`src/rtl/alu_iter_exec_if.sv`:
```
// Operand/result handshake bundle for the iterative execute-stage ALU.
// The slave modport is the ALU's view; master is the issuing/consuming side.
interface alu_iter_exec_if #(
  parameter int unsigned WIDTH = 32
);
  logic             in_valid;
  logic             in_ready;
  logic [3:0]       ALUCtrl;
  logic [WIDTH-1:0] src_a;
  logic [WIDTH-1:0] src_b;
  logic [4:0]       shamt;
  logic             out_valid;
  logic             out_ready;
  logic [WIDTH-1:0] result;
  logic             zero;
  logic             illegal;

  modport slave (
    input  in_valid, ALUCtrl, src_a, src_b, shamt, out_ready,
    output in_ready, out_valid, result, zero, illegal
  );

  modport master (
    output in_valid, ALUCtrl, src_a, src_b, shamt, out_ready,
    input  in_ready, out_valid, result, zero, illegal
  );
endinterface

```
`src/rtl/alu_iter_exec.sv`:
```
// Execute-stage ALU: single-cycle logic/arith/compare, one-bit-per-cycle shifts.
// One operation in flight; result held in DONE until the consumer accepts it.
module alu_iter_exec #(
  parameter int unsigned WIDTH = 32
) (
  input  logic            clk,
  input  logic            rst_n,
  alu_iter_exec_if.slave  bus
);

  typedef enum logic [1:0] {
    IDLE  = 2'd0,
    SHIFT = 2'd1,
    DONE  = 2'd2
  } state_t;

  typedef enum logic [3:0] {
    OP_AND = 4'b0000,
    OP_OR  = 4'b0001,
    OP_ADD = 4'b0010,
    OP_SUB = 4'b0110,
    OP_SLT = 4'b0111,
    OP_SLL = 4'b0100,
    OP_SRL = 4'b0101
  } op_t;

  state_t           state_q, state_d;
  logic [WIDTH-1:0] result_q, result_d;
  logic             illegal_q, illegal_d;
  logic [4:0]       cnt_q, cnt_d;
  logic             left_q, left_d;
  logic             slt_w;

  assign slt_w = ($signed(bus.src_a) < $signed(bus.src_b));

  always_ff @(posedge clk or negedge rst_n) begin
    if (!rst_n) begin
      state_q   <= IDLE;
      result_q  <= '0;
      illegal_q <= 1'b0;
      cnt_q     <= '0;
      left_q    <= 1'b0;
    end else begin
      state_q   <= state_d;
      result_q  <= result_d;
      illegal_q <= illegal_d;
      cnt_q     <= cnt_d;
      left_q    <= left_d;
    end
  end

  // The result register doubles as the shift working register; it is not
  // visible as valid until DONE, so intermediate values are never exposed.
  always_comb begin
    state_d   = state_q;
    result_d  = result_q;
    illegal_d = illegal_q;
    cnt_d     = cnt_q;
    left_d    = left_q;
    unique case (state_q)
      IDLE: begin
        if (bus.in_valid) begin
          illegal_d = 1'b0;
          state_d   = DONE;
          case (bus.ALUCtrl)
            OP_AND: result_d = bus.src_a & bus.src_b;
            OP_OR:  result_d = bus.src_a | bus.src_b;
            OP_ADD: result_d = bus.src_a + bus.src_b;
            OP_SUB: result_d = bus.src_a - bus.src_b;
            OP_SLT: result_d = {{(WIDTH-1){1'b0}}, slt_w};
            OP_SLL, OP_SRL: begin
              result_d = bus.src_b;
              cnt_d    = bus.shamt;
              left_d   = (bus.ALUCtrl == OP_SLL);
              if (bus.shamt != 5'd0) state_d = SHIFT;
            end
            default: begin
              result_d  = '0;
              illegal_d = 1'b1;
            end
          endcase
        end
      end
      SHIFT: begin
        result_d = left_q ? (result_q << 1) : (result_q >> 1);
        cnt_d    = cnt_q - 5'd1;
        if (cnt_q == 5'd1) state_d = DONE;
      end
      DONE: begin
        if (bus.out_ready) state_d = IDLE;
      end
      default: state_d = IDLE;
    endcase
  end

  assign bus.in_ready  = (state_q == IDLE);
  assign bus.out_valid = (state_q == DONE);
  assign bus.result    = result_q;
  assign bus.zero      = (result_q == '0);
  assign bus.illegal   = illegal_q;

endmodule

```
`src/flat_wrapper.sv`:
```
// flat-port wrapper written by rule: the top's interface ports become plain ports
module alu_iter_exec_flat 
#(
  parameter int unsigned WIDTH = 32
)
  (clk, rst_n, bus_in_valid, bus_ALUCtrl, bus_src_a, bus_src_b, bus_shamt, bus_out_ready, bus_in_ready, bus_out_valid, bus_result, bus_zero, bus_illegal);
  alu_iter_exec_if #(.WIDTH(WIDTH)) bus_i ();
  input  logic clk;
  input  logic rst_n;
  input wire logic [$bits(bus_i.in_valid)-1:0] bus_in_valid;
  input wire logic [$bits(bus_i.ALUCtrl)-1:0] bus_ALUCtrl;
  input wire logic [$bits(bus_i.src_a)-1:0] bus_src_a;
  input wire logic [$bits(bus_i.src_b)-1:0] bus_src_b;
  input wire logic [$bits(bus_i.shamt)-1:0] bus_shamt;
  input wire logic [$bits(bus_i.out_ready)-1:0] bus_out_ready;
  output wire logic [$bits(bus_i.in_ready)-1:0] bus_in_ready;
  output wire logic [$bits(bus_i.out_valid)-1:0] bus_out_valid;
  output wire logic [$bits(bus_i.result)-1:0] bus_result;
  output wire logic [$bits(bus_i.zero)-1:0] bus_zero;
  output wire logic [$bits(bus_i.illegal)-1:0] bus_illegal;
  assign bus_i.in_valid = bus_in_valid;
  assign bus_i.ALUCtrl = bus_ALUCtrl;
  assign bus_i.src_a = bus_src_a;
  assign bus_i.src_b = bus_src_b;
  assign bus_i.shamt = bus_shamt;
  assign bus_i.out_ready = bus_out_ready;
  assign bus_in_ready = bus_i.in_ready;
  assign bus_out_valid = bus_i.out_valid;
  assign bus_result = bus_i.result;
  assign bus_zero = bus_i.zero;
  assign bus_illegal = bus_i.illegal;
  alu_iter_exec #(.WIDTH(WIDTH)) u_core (.clk(clk), .rst_n(rst_n), .bus(bus_i));
endmodule
```
`config.mk`:
```
export PLATFORM = ihp-sg13g2
export DESIGN_NAME = alu_iter_exec_flat
export DESIGN_NICKNAME = d
export VERILOG_FILES = /design/src/rtl/alu_iter_exec_if.sv /design/src/rtl/alu_iter_exec.sv /design/src/flat_wrapper.sv
export SDC_FILE = /design/constraint.sdc
export NUM_CORES = 1
export LEC_CHECK = 0
export BUFFER_PORTS_ARGS = -buffer_cell sg13g2_buf_2
export CAP_MARGIN = 20
export CORE_MARGIN = 35
export CORE_UTILIZATION = 58
export CTS_CLUSTER_SIZE = 8
export DETAILED_ROUTE_END_ITERATION = 10
export PLACE_DENSITY = 0.92
export SLEW_MARGIN = 30
export SYNTH_ARGS = -nofsm -noshare
export SYNTH_HDL_FRONTEND = slang
export SYNTH_SLANG_ARGS = --single-unit
```
`constraint.sdc`:
```
create_clock -name clk -period 3.1 [get_ports clk]
set_input_delay 0.62 -clock clk [delete_from_list [all_inputs] [get_ports clk]]
set_output_delay 0.62 -clock clk [all_outputs]
set_load 0.01 [all_outputs]
```
==> results of run 1 <==
## kinds of logic (layout without fill, tap and decap cells)
group | after synthesis | in the layout | synth area share
DFF | 41 | 41 | 0.168
muxes | 29 | 29 | 0.0439
AOI/OAI and AO/OA | 346 | 346 | 0.300
and+or+nand+nor | 374 | 374 | 0.277
xor gates and xnor gates | 64 | 64 | 0.0776
buffers and inverters | 156 | 257 | 0.135
## layout by cell type, fill, tap and decap left out, types with 2 or more instances in the layout
cell	count
buf_8	9
a221oi_1	53
o21ai_1	150
a22oi_1	25
nor2b_1	21
mux2_1	29
or4_1	3
nand2_1	100
a21oi_2	3
xor2_1	24
nor4_2	4
and3_1	10
or2_1	21
nand3_1	18
buf_2	112
nand4_1	8
or2_2	4
nor2_1	67
nand3b_1	5
nand2b_1	48
nor4_1	15
inv_1	56
xnor2_1	40
or3_1	7
buf_1	79
a21o_1	25
dfrbpq_1	41
a21oi_1	88
nor3_1	16
and2_1	22
a21o_2	2
## power breakdown
group          switching (mW)  internal (mW)  total [mW]
Combinational           0.755          0.614        1.37
Sequential              0.195           1.05        1.24
Clock                   0.144          0.220       0.364
Total                    1.09           1.88        2.98
## worst max path at each step
stage                             to  cells past startpoint         start
2_1_floorplan  u_core.bus.result[31]                     15  bus_src_b[8]
3_3_place_gp   u_core.bus.result[31]                     16  bus_src_a[0]
3_5_place_dp   u_core.bus.result[31]                     16  bus_src_a[0]
4_1_cts        u_core.bus.result[31]                     16  bus_src_a[0]
5_1_grt        u_core.bus.result[31]                     16  bus_src_a[0]
6_report       u_core.bus.result[31]                     16  bus_src_a[0]
## state kept, by name (all words and copies together) (netlist names)
name / cells
u_core.cnt_q: 5
u_core.bus.result: 32
u_core.left_q: 1
u_core.bus.illegal: 1
u_core.state_q: 2
## final cells by class
| cell class | instances | area, µm² | share of cell area |
|---|---|---|---|
| Inverter | 50 | 274 | 0.0220 |
| Sequential cell | 41 | 2010 | 0.161 |
| Clock buffer | 9 | 212 | 0.0170 |
| Multi-Input combinational cell | 813 | 8360 | 0.670 |
| Clock inverter | 7 | 38.1 | 0.00305 |
| Timing Repair Buffer | 191 | 1590 | 0.127 |
## worst reg2reg max path, stage by stage, from the launching register on
cell and delay, ns:
dfrbpq_1 0.21, inv_1 0.12, nand2_1 0.12, buf_1 0.21, buf_1 0.22, o21ai_1 0.08
a221oi_1 0.15, a21oi_1 0.08, mux2_1 0.12
## routing by layer
layer / vias to the layer above / GRT usage
Metal3: 410 / 0.143
Metal2: 3549 / 0.200
Metal5: - / 0
Metal4: 2 / 0.000382
Metal1: 3753 / -
## stage by stage
| stage | worst slack [ns] | util |
|---|---|---|
| after floorplan | 0.488 | - |
| after global placement | 0.234 | 0.609 |
| after detailed placement | 0.106 | 0.609 |
| after CTS | 0.298 | 0.622 |
| after global routing | 0.0711 | 0.622 |
| final | 0.242 | 0.622 |
==> results.ini, run 1 <==
[die]
initial_utilization = 0.597
io_pins = 113
die_w_um = 214
die_h_um = 214
die_area_mm2 = 0.0457
tap_cells = 0
rows = 37
core_mm2 = 0.0201

[place]
dpl.hpwl_um = 25300
port_buffers = 112
place_inst = 1095
dpl_cell_area_mm2 = 0.0122
gp_congestion = 0.537

[global_routing]
grt_pass1_vias = 7180
grt_first_pass_wirelength_um = 46000
overflow = 0
grt_usage = 0.0845
grt_max_degree = 9
antenna_found_initial = 0

[sta]
tightest_slew_ns = 0.454
setup_viol = 0
final_hold_viol_count = 0
slew_headroom = 0.819
drv_slew = 0
finClkSkew_ns = 0.00285
layout_min_cycle_time_ns = 2.86
grt_setup_unrepaired = no
hold-worst-slack_ns = 0.305
tns_ns = 0
fmax_mhz = 350
drv_fanout = 0
fin_crit_sh = 0.922

[logic_synthesis]
ys_seq_area_frac = 0.168
synthFlopType = dfrbpq_1
yosysTopAreaCell = dfrbpq_1
ys_types = 40
synth.avg_cell_area_um2 = 11.9
netlist.area_leader.share = 0.168
synth_common_cells = o21ai_1, nand2_1, a21oi_1
synth_seq_cells = 41
syn_nets = 1087
yosysMostFrequentCell = o21ai_1
syn_area_mm2 = 0.0120
synth_area_leaders = dfrbpq_1, o21ai_1, a21oi_1, a221oi_1, nand2_1
syn_inst = 1010
synth_warnings = 1

[critical_path]
reg2reg_slack_ns = 1.66
end_kind = register
cp_data_required_time_ns = 3.13
worstRegToRegCells = 8
cp_max_fo = 8
path_class = in2reg
critPathLaunchType = input port
path_cells = buf_2 -> buf_1 -> nand2b_1 -> a221oi_1 -> nor3_2 -> o21ai_1 -> a21oi_2 -> a221oi_1 -> o21ai_1 -> nand4_1 -> nand3_1 -> a21oi_2 -> a221oi_1 -> or3_1 -> a21o_1 -> a221oi_1
crit_arrival_ns = 2.89
critPathTopFamily = compound AO/OA/AOI/OAI gates
timing.rr.end = u_core.bus.result[5]
r2r_start = u_core.state_q[1]
crit_top_cell = a221oi_1
slowest_stage = o21ai_1
path_buf_inv = 2
slowest_delay_ns = 0.26

[layout]
nFillCells = 1144
stdcell_count = 1111
layout-drive-gt1-share = 0.125
final_area_mm2 = 0.0125
n_antenna_cell = 0
finalNetCount = 1183
syn_to_final_growth_pct = 4.20

[min_path]
hold_end = u_core.cnt_q[4]
hp-start = u_core.cnt_q[4]
hold_class = reg2reg
min_path_cells = 2

[routing]
drc_errors = 0
dr.pass1.iters = 4
postRouteAntennaNets = 0
metal3_length_um = 14400
routed_wl_um = 30500
wl_per_cell_um = 27.4
metal2Wirelength_um = 14100
dr.first_iter.drc_count = 628
dr.max_layer_used = Metal5
post_drt_via_cell_ratio = 6.94
wl_metal4_um = 1890
num_vias = 7714

[pwr]
power_mw = 2.98
leakage_nw = 532
peakVddDrop_v = 0.00444
powerDensity_mw_per_mm2 = 238

[flow_run]
max_cap_violations = 0

[clock_network]
cts_max_level = 3
root_buffer = buf_8
clkLatencyLatePin_ns = 0.17
holdBufCountCts = 0
clkSlewWorstSetupHoldPaths_ns = 0.03
cts_tree = built
cts.sinks = 41
numCtsBuffers = 9
cts_setup_buffers = 0
clockBufferDepth = 2
cts_resized = 0

[status]
outcome = completed

Power figures use the tool's default switching activity.
==> run 2: changes to the inputs <==
--- a/config.mk
+++ b/config.mk
@@ -12,6 +12,7 @@
 export CTS_CLUSTER_SIZE = 8
 export DETAILED_ROUTE_END_ITERATION = 10
 export PLACE_DENSITY = 0.92
+export REMOVE_ABC_BUFFERS = 1
 export SLEW_MARGIN = 30
 export SYNTH_ARGS = -nofsm -noshare
 export SYNTH_HDL_FRONTEND = slang
==> run 2 against run 1 <==
Clock skew barely moved. Register-to-register slack got worse by 0.05 ns. Sequential power about the same.
==> results.ini, run 2 (synthesized netlist as in run 1, its figures left out) <==
[clock_network]
cts_max_level = 3  ; unchanged
clockBufferDepth = 2  ; unchanged
numCtsBuffers = 9  ; unchanged
cts_resized = 0  ; unchanged
cts.sinks = 41  ; unchanged
holdBufCountCts = 0  ; unchanged
clkSlewWorstSetupHoldPaths_ns = 0.03  ; about the same
cts_tree = built
clkLatencyLatePin_ns = 0.18  ; about the same
root_buffer = buf_8

[layout]
largest_register_ffs = 32  ; unchanged
n_antenna_cell = 0  ; unchanged
layout-drive-gt1-share = 0.127  ; +0.00180
finalNetCount = 1183  ; unchanged
stdcell_count = 1111  ; unchanged
layout_commonest_cell = o21ai_1
final_util = 0.622  ; about the same
layout_common_cells = o21ai_1, buf_2, nand2_1
syn_to_final_growth_pct = 4.27  ; about the same

[routing]
wl_per_cell_um = 28.1  ; +2.4%
postRouteAntennaNets = 0  ; unchanged
metal2Wirelength_um = 14700  ; +4.5%
dr.first_iter.drc_count = 688  ; +9.6%
post_drt_via_cell_ratio = 6.88  ; -0.95%
drc_errors = 0  ; unchanged
routed_wl_um = 31200  ; +2.4%
dr.pass1.iters = 5  ; +1
num_vias = 7641  ; -0.95%
metal3_length_um = 14200  ; -1.9%
wl_metal4_um = 2300  ; +22%

[die]
die_w_um = 214  ; unchanged
core_mm2 = 0.0201  ; unchanged
tap_cells = 0  ; unchanged
io_pins = 113  ; unchanged
die_area_mm2 = 0.0457  ; unchanged
rows = 37  ; unchanged
die_h_um = 214  ; unchanged
initial_utilization = 0.597  ; unchanged

[min_path]
hold_class = reg2reg

[critical_path]
cp_data_required_time_ns = 3.13  ; about the same
cp_max_fo = 8  ; unchanged
critPathLaunchType = input port
path_class = in2reg
end_kind = register
crit_arrival_ns = 2.95  ; +0.06 ns
reg2reg_slack_ns = 1.61  ; -0.05 ns

[sta]
finClkSkew_ns = 0.00324  ; +0.000388 ns
fin_crit_sh = 0.940  ; +0.0176
grt_setup_unrepaired = no
final_hold_viol_count = 0  ; unchanged
tightest_slew_ns = 0.629  ; +0.175 ns
setup_ws_ns = 0.187  ; -0.0546 ns
slew_headroom = 0.749  ; -0.0699
layout_min_cycle_time_ns = 2.91  ; +0.0546 ns
tns_ns = 0  ; unchanged
drv_fanout = 0  ; unchanged
fmax_mhz = 343  ; -1.9%
setup_viol = 0  ; unchanged
drv_slew = 0  ; unchanged

[place]
gp_congestion = 0.567  ; +5.5%
dpl.hpwl_um = 25600  ; +1.2%
place_inst = 1094  ; -0.091%
port_buffers = 112  ; unchanged
preCtsSetupSlack_ns = 0.0391  ; -0.0674 ns

[pwr]
peakVddDrop_v = 0.00293  ; -34%
powerDensity_mw_per_mm2 = 242  ; +1.3%
leakage_nw = 535  ; +0.57%
power_mw = 3.02  ; +1.4%

[flow_run]
max_cap_violations = 0  ; unchanged

[status]
outcome = completed

[global_routing]
grt_usage = 0.0876  ; +0.00313
grt_pass1_vias = 7209  ; +0.40%
grt_max_degree = 9  ; unchanged
grt_first_pass_wirelength_um = 47600  ; +3.4%
overflow = 0  ; unchanged
antenna_found_initial = 0  ; unchanged

[run 2: changes by cell type in the layout (fill, tap and decap cells not counted)]
cell,previous run,this run
buf_1,79,77
buf_2,112,113
buf_4,0,1
[run 2: report_power, final]
group | switching, mW | internal (mW)
combinational | 0.782 | 0.618
clock | 0.160 | 0.220
sequential | 0.191 | 1.05
[run 2: timing repair]
action | in CTS | in global routing
setup buffers | 0 | 1
setup endpoints to repair | 0 | 1
hold endpoints to repair | 0 | 0
[run 2: per-stage QoR]
stage / hold slack [ns] / cell area (µm²)
finish: 0.323 / 12500
global route: 0.333 / 12500
detailed placement: 0.317 / 12200
CTS: 0.325 / 12500
floorplan: 0.280 / 10600
global placement: 0.302 / 12200
[run 2: path summary, 6_finish.rpt]
kind                                    start                     to  cells past startpoint
hold / removal             u_core.bus.illegal     u_core.bus.illegal                      1
setup / recovery                 bus_src_a[0]  u_core.bus.result[31]                     16
hold reg to reg            u_core.bus.illegal     u_core.bus.illegal                      1
setup reg to reg            u_core.state_q[0]  u_core.bus.result[24]                      6
min in group asynchronous               rst_n  u_core.bus.result[24]                      1
max in group asynchronous               rst_n   u_core.bus.result[9]                      3
[run 2: layout make-up]
cell class                 instances  area (µm²)
sequential                        41        2010
multi-input combinational        813        8360
inverter                          50         274
clock inverter                     7        38.1
clock buffer                       9         212
timing repair buffer             191        1600
fill                            1143        7580
[run 2: routing by layer]
metal / vias up / share of wire / global-route usage
Metal2: 3496 / 0.47 / 0.211
Metal5: - / 0 / 0
Metal4: 0 / 0.074 / 0.00534
Metal1: 3759 / - / -
Metal3: 386 / 0.45 / 0.142
[run 2: worst max-delay path, cell delays in order]
cell      delay (ns)
buf_2           0.07
buf_1           0.13
nand2b_1        0.13
a221oi_1        0.22
nor3_2          0.08
o21ai_1         0.26
a21oi_2         0.20
a221oi_1        0.19
o21ai_1         0.12
nand4_1         0.07
nand3_1         0.17
a21oi_2         0.13
a221oi_1        0.15
or3_1           0.18
a21o_1          0.11
a221oi_1        0.13
==> run 3: changes to the inputs <==
--- a/config.mk
+++ b/config.mk
@@ -9,9 +9,9 @@
 export CAP_MARGIN = 20
 export CORE_MARGIN = 35
 export CORE_UTILIZATION = 58
-export CTS_CLUSTER_SIZE = 8
+export CTS_CLUSTER_SIZE = 6
 export DETAILED_ROUTE_END_ITERATION = 10
-export PLACE_DENSITY = 0.92
+export PLACE_DENSITY = 0.8
 export REMOVE_ABC_BUFFERS = 1
 export SLEW_MARGIN = 30
 export SYNTH_ARGS = -nofsm -noshare
==> run 3 against run 2 <==
Clock skew hardly changed. Sequential power hardly changed. Sequential share of layout area about the same. Combinational power hardly changed. Flip-flop and latch count unchanged. Largest power group unchanged.
==> results.ini, run 3 (synthesized netlist as in run 1, its figures left out) <==
[clock_network]
cts_tree = built
clkLatencyLatePin_ns = 0.18  ; about the same
cts.sinks = 41  ; unchanged
root_buffer = buf_8
cts_max_level = 3  ; unchanged
numCtsBuffers = 9  ; unchanged
clockBufferDepth = 2  ; unchanged
holdBufCountCts = 0  ; unchanged
cts_resized = 0  ; unchanged
clkSlewWorstSetupHoldPaths_ns = 0.03  ; about the same
cts_setup_buffers = 0  ; unchanged

[die]
initial_utilization = 0.597  ; unchanged
rows = 37  ; unchanged
die_h_um = 214  ; unchanged
io_pins = 113  ; unchanged
core_mm2 = 0.0201  ; unchanged
die_w_um = 214  ; unchanged
die_area_mm2 = 0.0457  ; unchanged
tap_cells = 0  ; unchanged

[layout]
nFillCells = 1147  ; +0.35%
layout_commonest_cell = o21ai_1
final_area_mm2 = 0.0125  ; +0.17%
seq_area_mm2 = 0.00201  ; unchanged
layout_common_cells = o21ai_1, buf_2, nand2_1
multiInputGateArea_mm2 = 0.00836  ; unchanged
largest_register_ffs = 32  ; unchanged
finalNetCount = 1187  ; +0.34%
syn_to_final_growth_pct = 4.45
n_antenna_cell = 0  ; unchanged
layout-drive-gt1-share = 0.126  ; -0.00135

[global_routing]
grt_usage = 0.0876  ; about the same
grt_first_pass_wirelength_um = 47400  ; -0.47%
overflow = 0  ; unchanged
grt_max_degree = 9  ; unchanged
grt_pass1_vias = 7127  ; -1.1%
antenna_found_initial = 0  ; unchanged

[pwr]
pwr-share-clk = 0.125  ; about the same
powerDensity_mw_per_mm2 = 240  ; -0.68%
switching_power_mw = 1.12  ; -1.2%
swShare = 0.373  ; -0.00269
leakage_nw = 529  ; -1.1%
p_int_mw = 1.88  ; about the same
power_mw = 3.00  ; -0.51%
peakVddDrop_v = 0.00370  ; +26%
p_seq_frac = 0.411  ; about the same
p_comb_frac = 0.465  ; about the same

[critical_path]
path_class = in2reg
crit_arrival_ns = 2.96  ; about the same
r2r_start = u_core.state_q[1]
cp-startpoint = bus_src_b[8]
worstRegToRegCells = 7  ; +1
crit_end = u_core.bus.result[30]
reg2reg_slack_ns = 1.62  ; about the same
timing.rr.end = u_core.cnt_q[4]
cp_max_fo = 8  ; unchanged
end_kind = register
cp_data_required_time_ns = 3.13  ; about the same
critPathLaunchType = input port

[sta]
drv_fanout = 0  ; unchanged
drv_slew = 0  ; unchanged
grt_setup_unrepaired = no
fmax_mhz = 341  ; -0.70%
final_hold_viol_count = 0  ; unchanged
layout_min_cycle_time_ns = 2.93  ; +0.0206 ns
fin_crit_sh = 0.946  ; +0.00665
slew_headroom = 0.844  ; +0.0951
finClkSkew_ns = 0.00372  ; +0.000485 ns
tightest_slew_ns = 0.391  ; -0.238 ns
setup_viol = 0  ; unchanged
tns_ns = 0  ; unchanged

[routing]
metal2Wirelength_um = 15100  ; +2.4%
dr.first_iter.drc_count = 570  ; -17%
routed_wl_um = 31100  ; -0.42%
metal3_length_um = 14100  ; -0.30%
num_vias = 7529  ; -1.5%
dr.pass1.iters = 4  ; -1
post_drt_via_cell_ratio = 6.75  ; -1.8%
wl_per_cell_um = 27.9  ; -0.77%
drc_errors = 0  ; unchanged
postRouteAntennaNets = 0  ; unchanged
dr.max_layer_used = Metal5
wl_metal4_um = 1840  ; -20%

[flow_run]
max_cap_violations = 0  ; unchanged

[min_path]
hold_class = reg2reg

[status]
outcome = completed

[place]
dpl_cell_area_mm2 = 0.0123  ; +0.19%
gp_congestion = 0.544  ; -4.0%
dpl.hpwl_um = 25500  ; -0.39%
port_buffers = 112  ; unchanged

==> run 3: cell count changes in the layout (fill, tap and decap cells not counted) <==
cell and delta:
buf_1 +5, buf_4 -1
==> run 3: per-stage QoR <==
step	hold WS, ns	instances	util	setup slack (ns)
floorplan	0.280	904	-	0.530
global placement	0.300	1098	0.611	0.167
detailed placement	0.308	1098	0.611	-0.00143
CTS	0.316	1114	0.623	0.185
global route	0.344	1115	0.623	0.0187
finish	0.314	1115	0.623	0.167
==> run 3: critical path, stage by stage <==
cell and delay, ns:
buf_2 0.07, buf_1 0.14, nand2b_1 0.13, and3_1 0.14, nor4_2 0.16, o21ai_1 0.18
a21oi_2 0.18, a221oi_1 0.13, o21ai_1 0.14, nand4_1 0.15, nand3_1 0.12, nand3_1 0.10
a221oi_1 0.21, xor2_1 0.18, nand3_1 0.10, a221oi_1 0.17
==> run 3: area by class of cell <==
type / instances / area share
inverters: 50 / 0.0219
multi-input cells: 813 / 0.668
flip-flops and latches: 41 / 0.161
clock inverters: 7 / 0.00305
repair buffers: 195 / 0.129
clock buffers: 9 / 0.0170
==> run 3: worst min-delay path by stage <==
stage                           end            start  slack [ns]  cells after the start
finish              u_core.cnt_q[4]  u_core.cnt_q[4]        0.31                      2
global route        u_core.cnt_q[3]  u_core.cnt_q[3]        0.34                      2
CTS                 u_core.cnt_q[4]  u_core.cnt_q[4]        0.32                      2
global placement    u_core.cnt_q[4]  u_core.cnt_q[4]        0.30                      2
floorplan           u_core.cnt_q[4]  u_core.cnt_q[4]        0.28                      2
detailed placement  u_core.cnt_q[4]  u_core.cnt_q[4]        0.31                      2
==> run 3: power groups by stage <==
stage | clock network (mW) | registers (mW) | logic [mW]
after floorplan | 0 | 1.26 | 0.798
after global placement | 0 | 1.23 | 1.36
after detailed placement | 0 | 1.23 | 1.38
after CTS | 0.378 | 1.23 | 1.39
after global routing | 0.397 | 1.26 | 1.54
final | 0.375 | 1.23 | 1.40
==> run 3: layer usage <==
metal,track usage,vias to the layer above
Metal5,0,-
Metal3,0.144,340
Metal2,0.211,3418
Metal4,0.00191,3
Metal1,-,3768
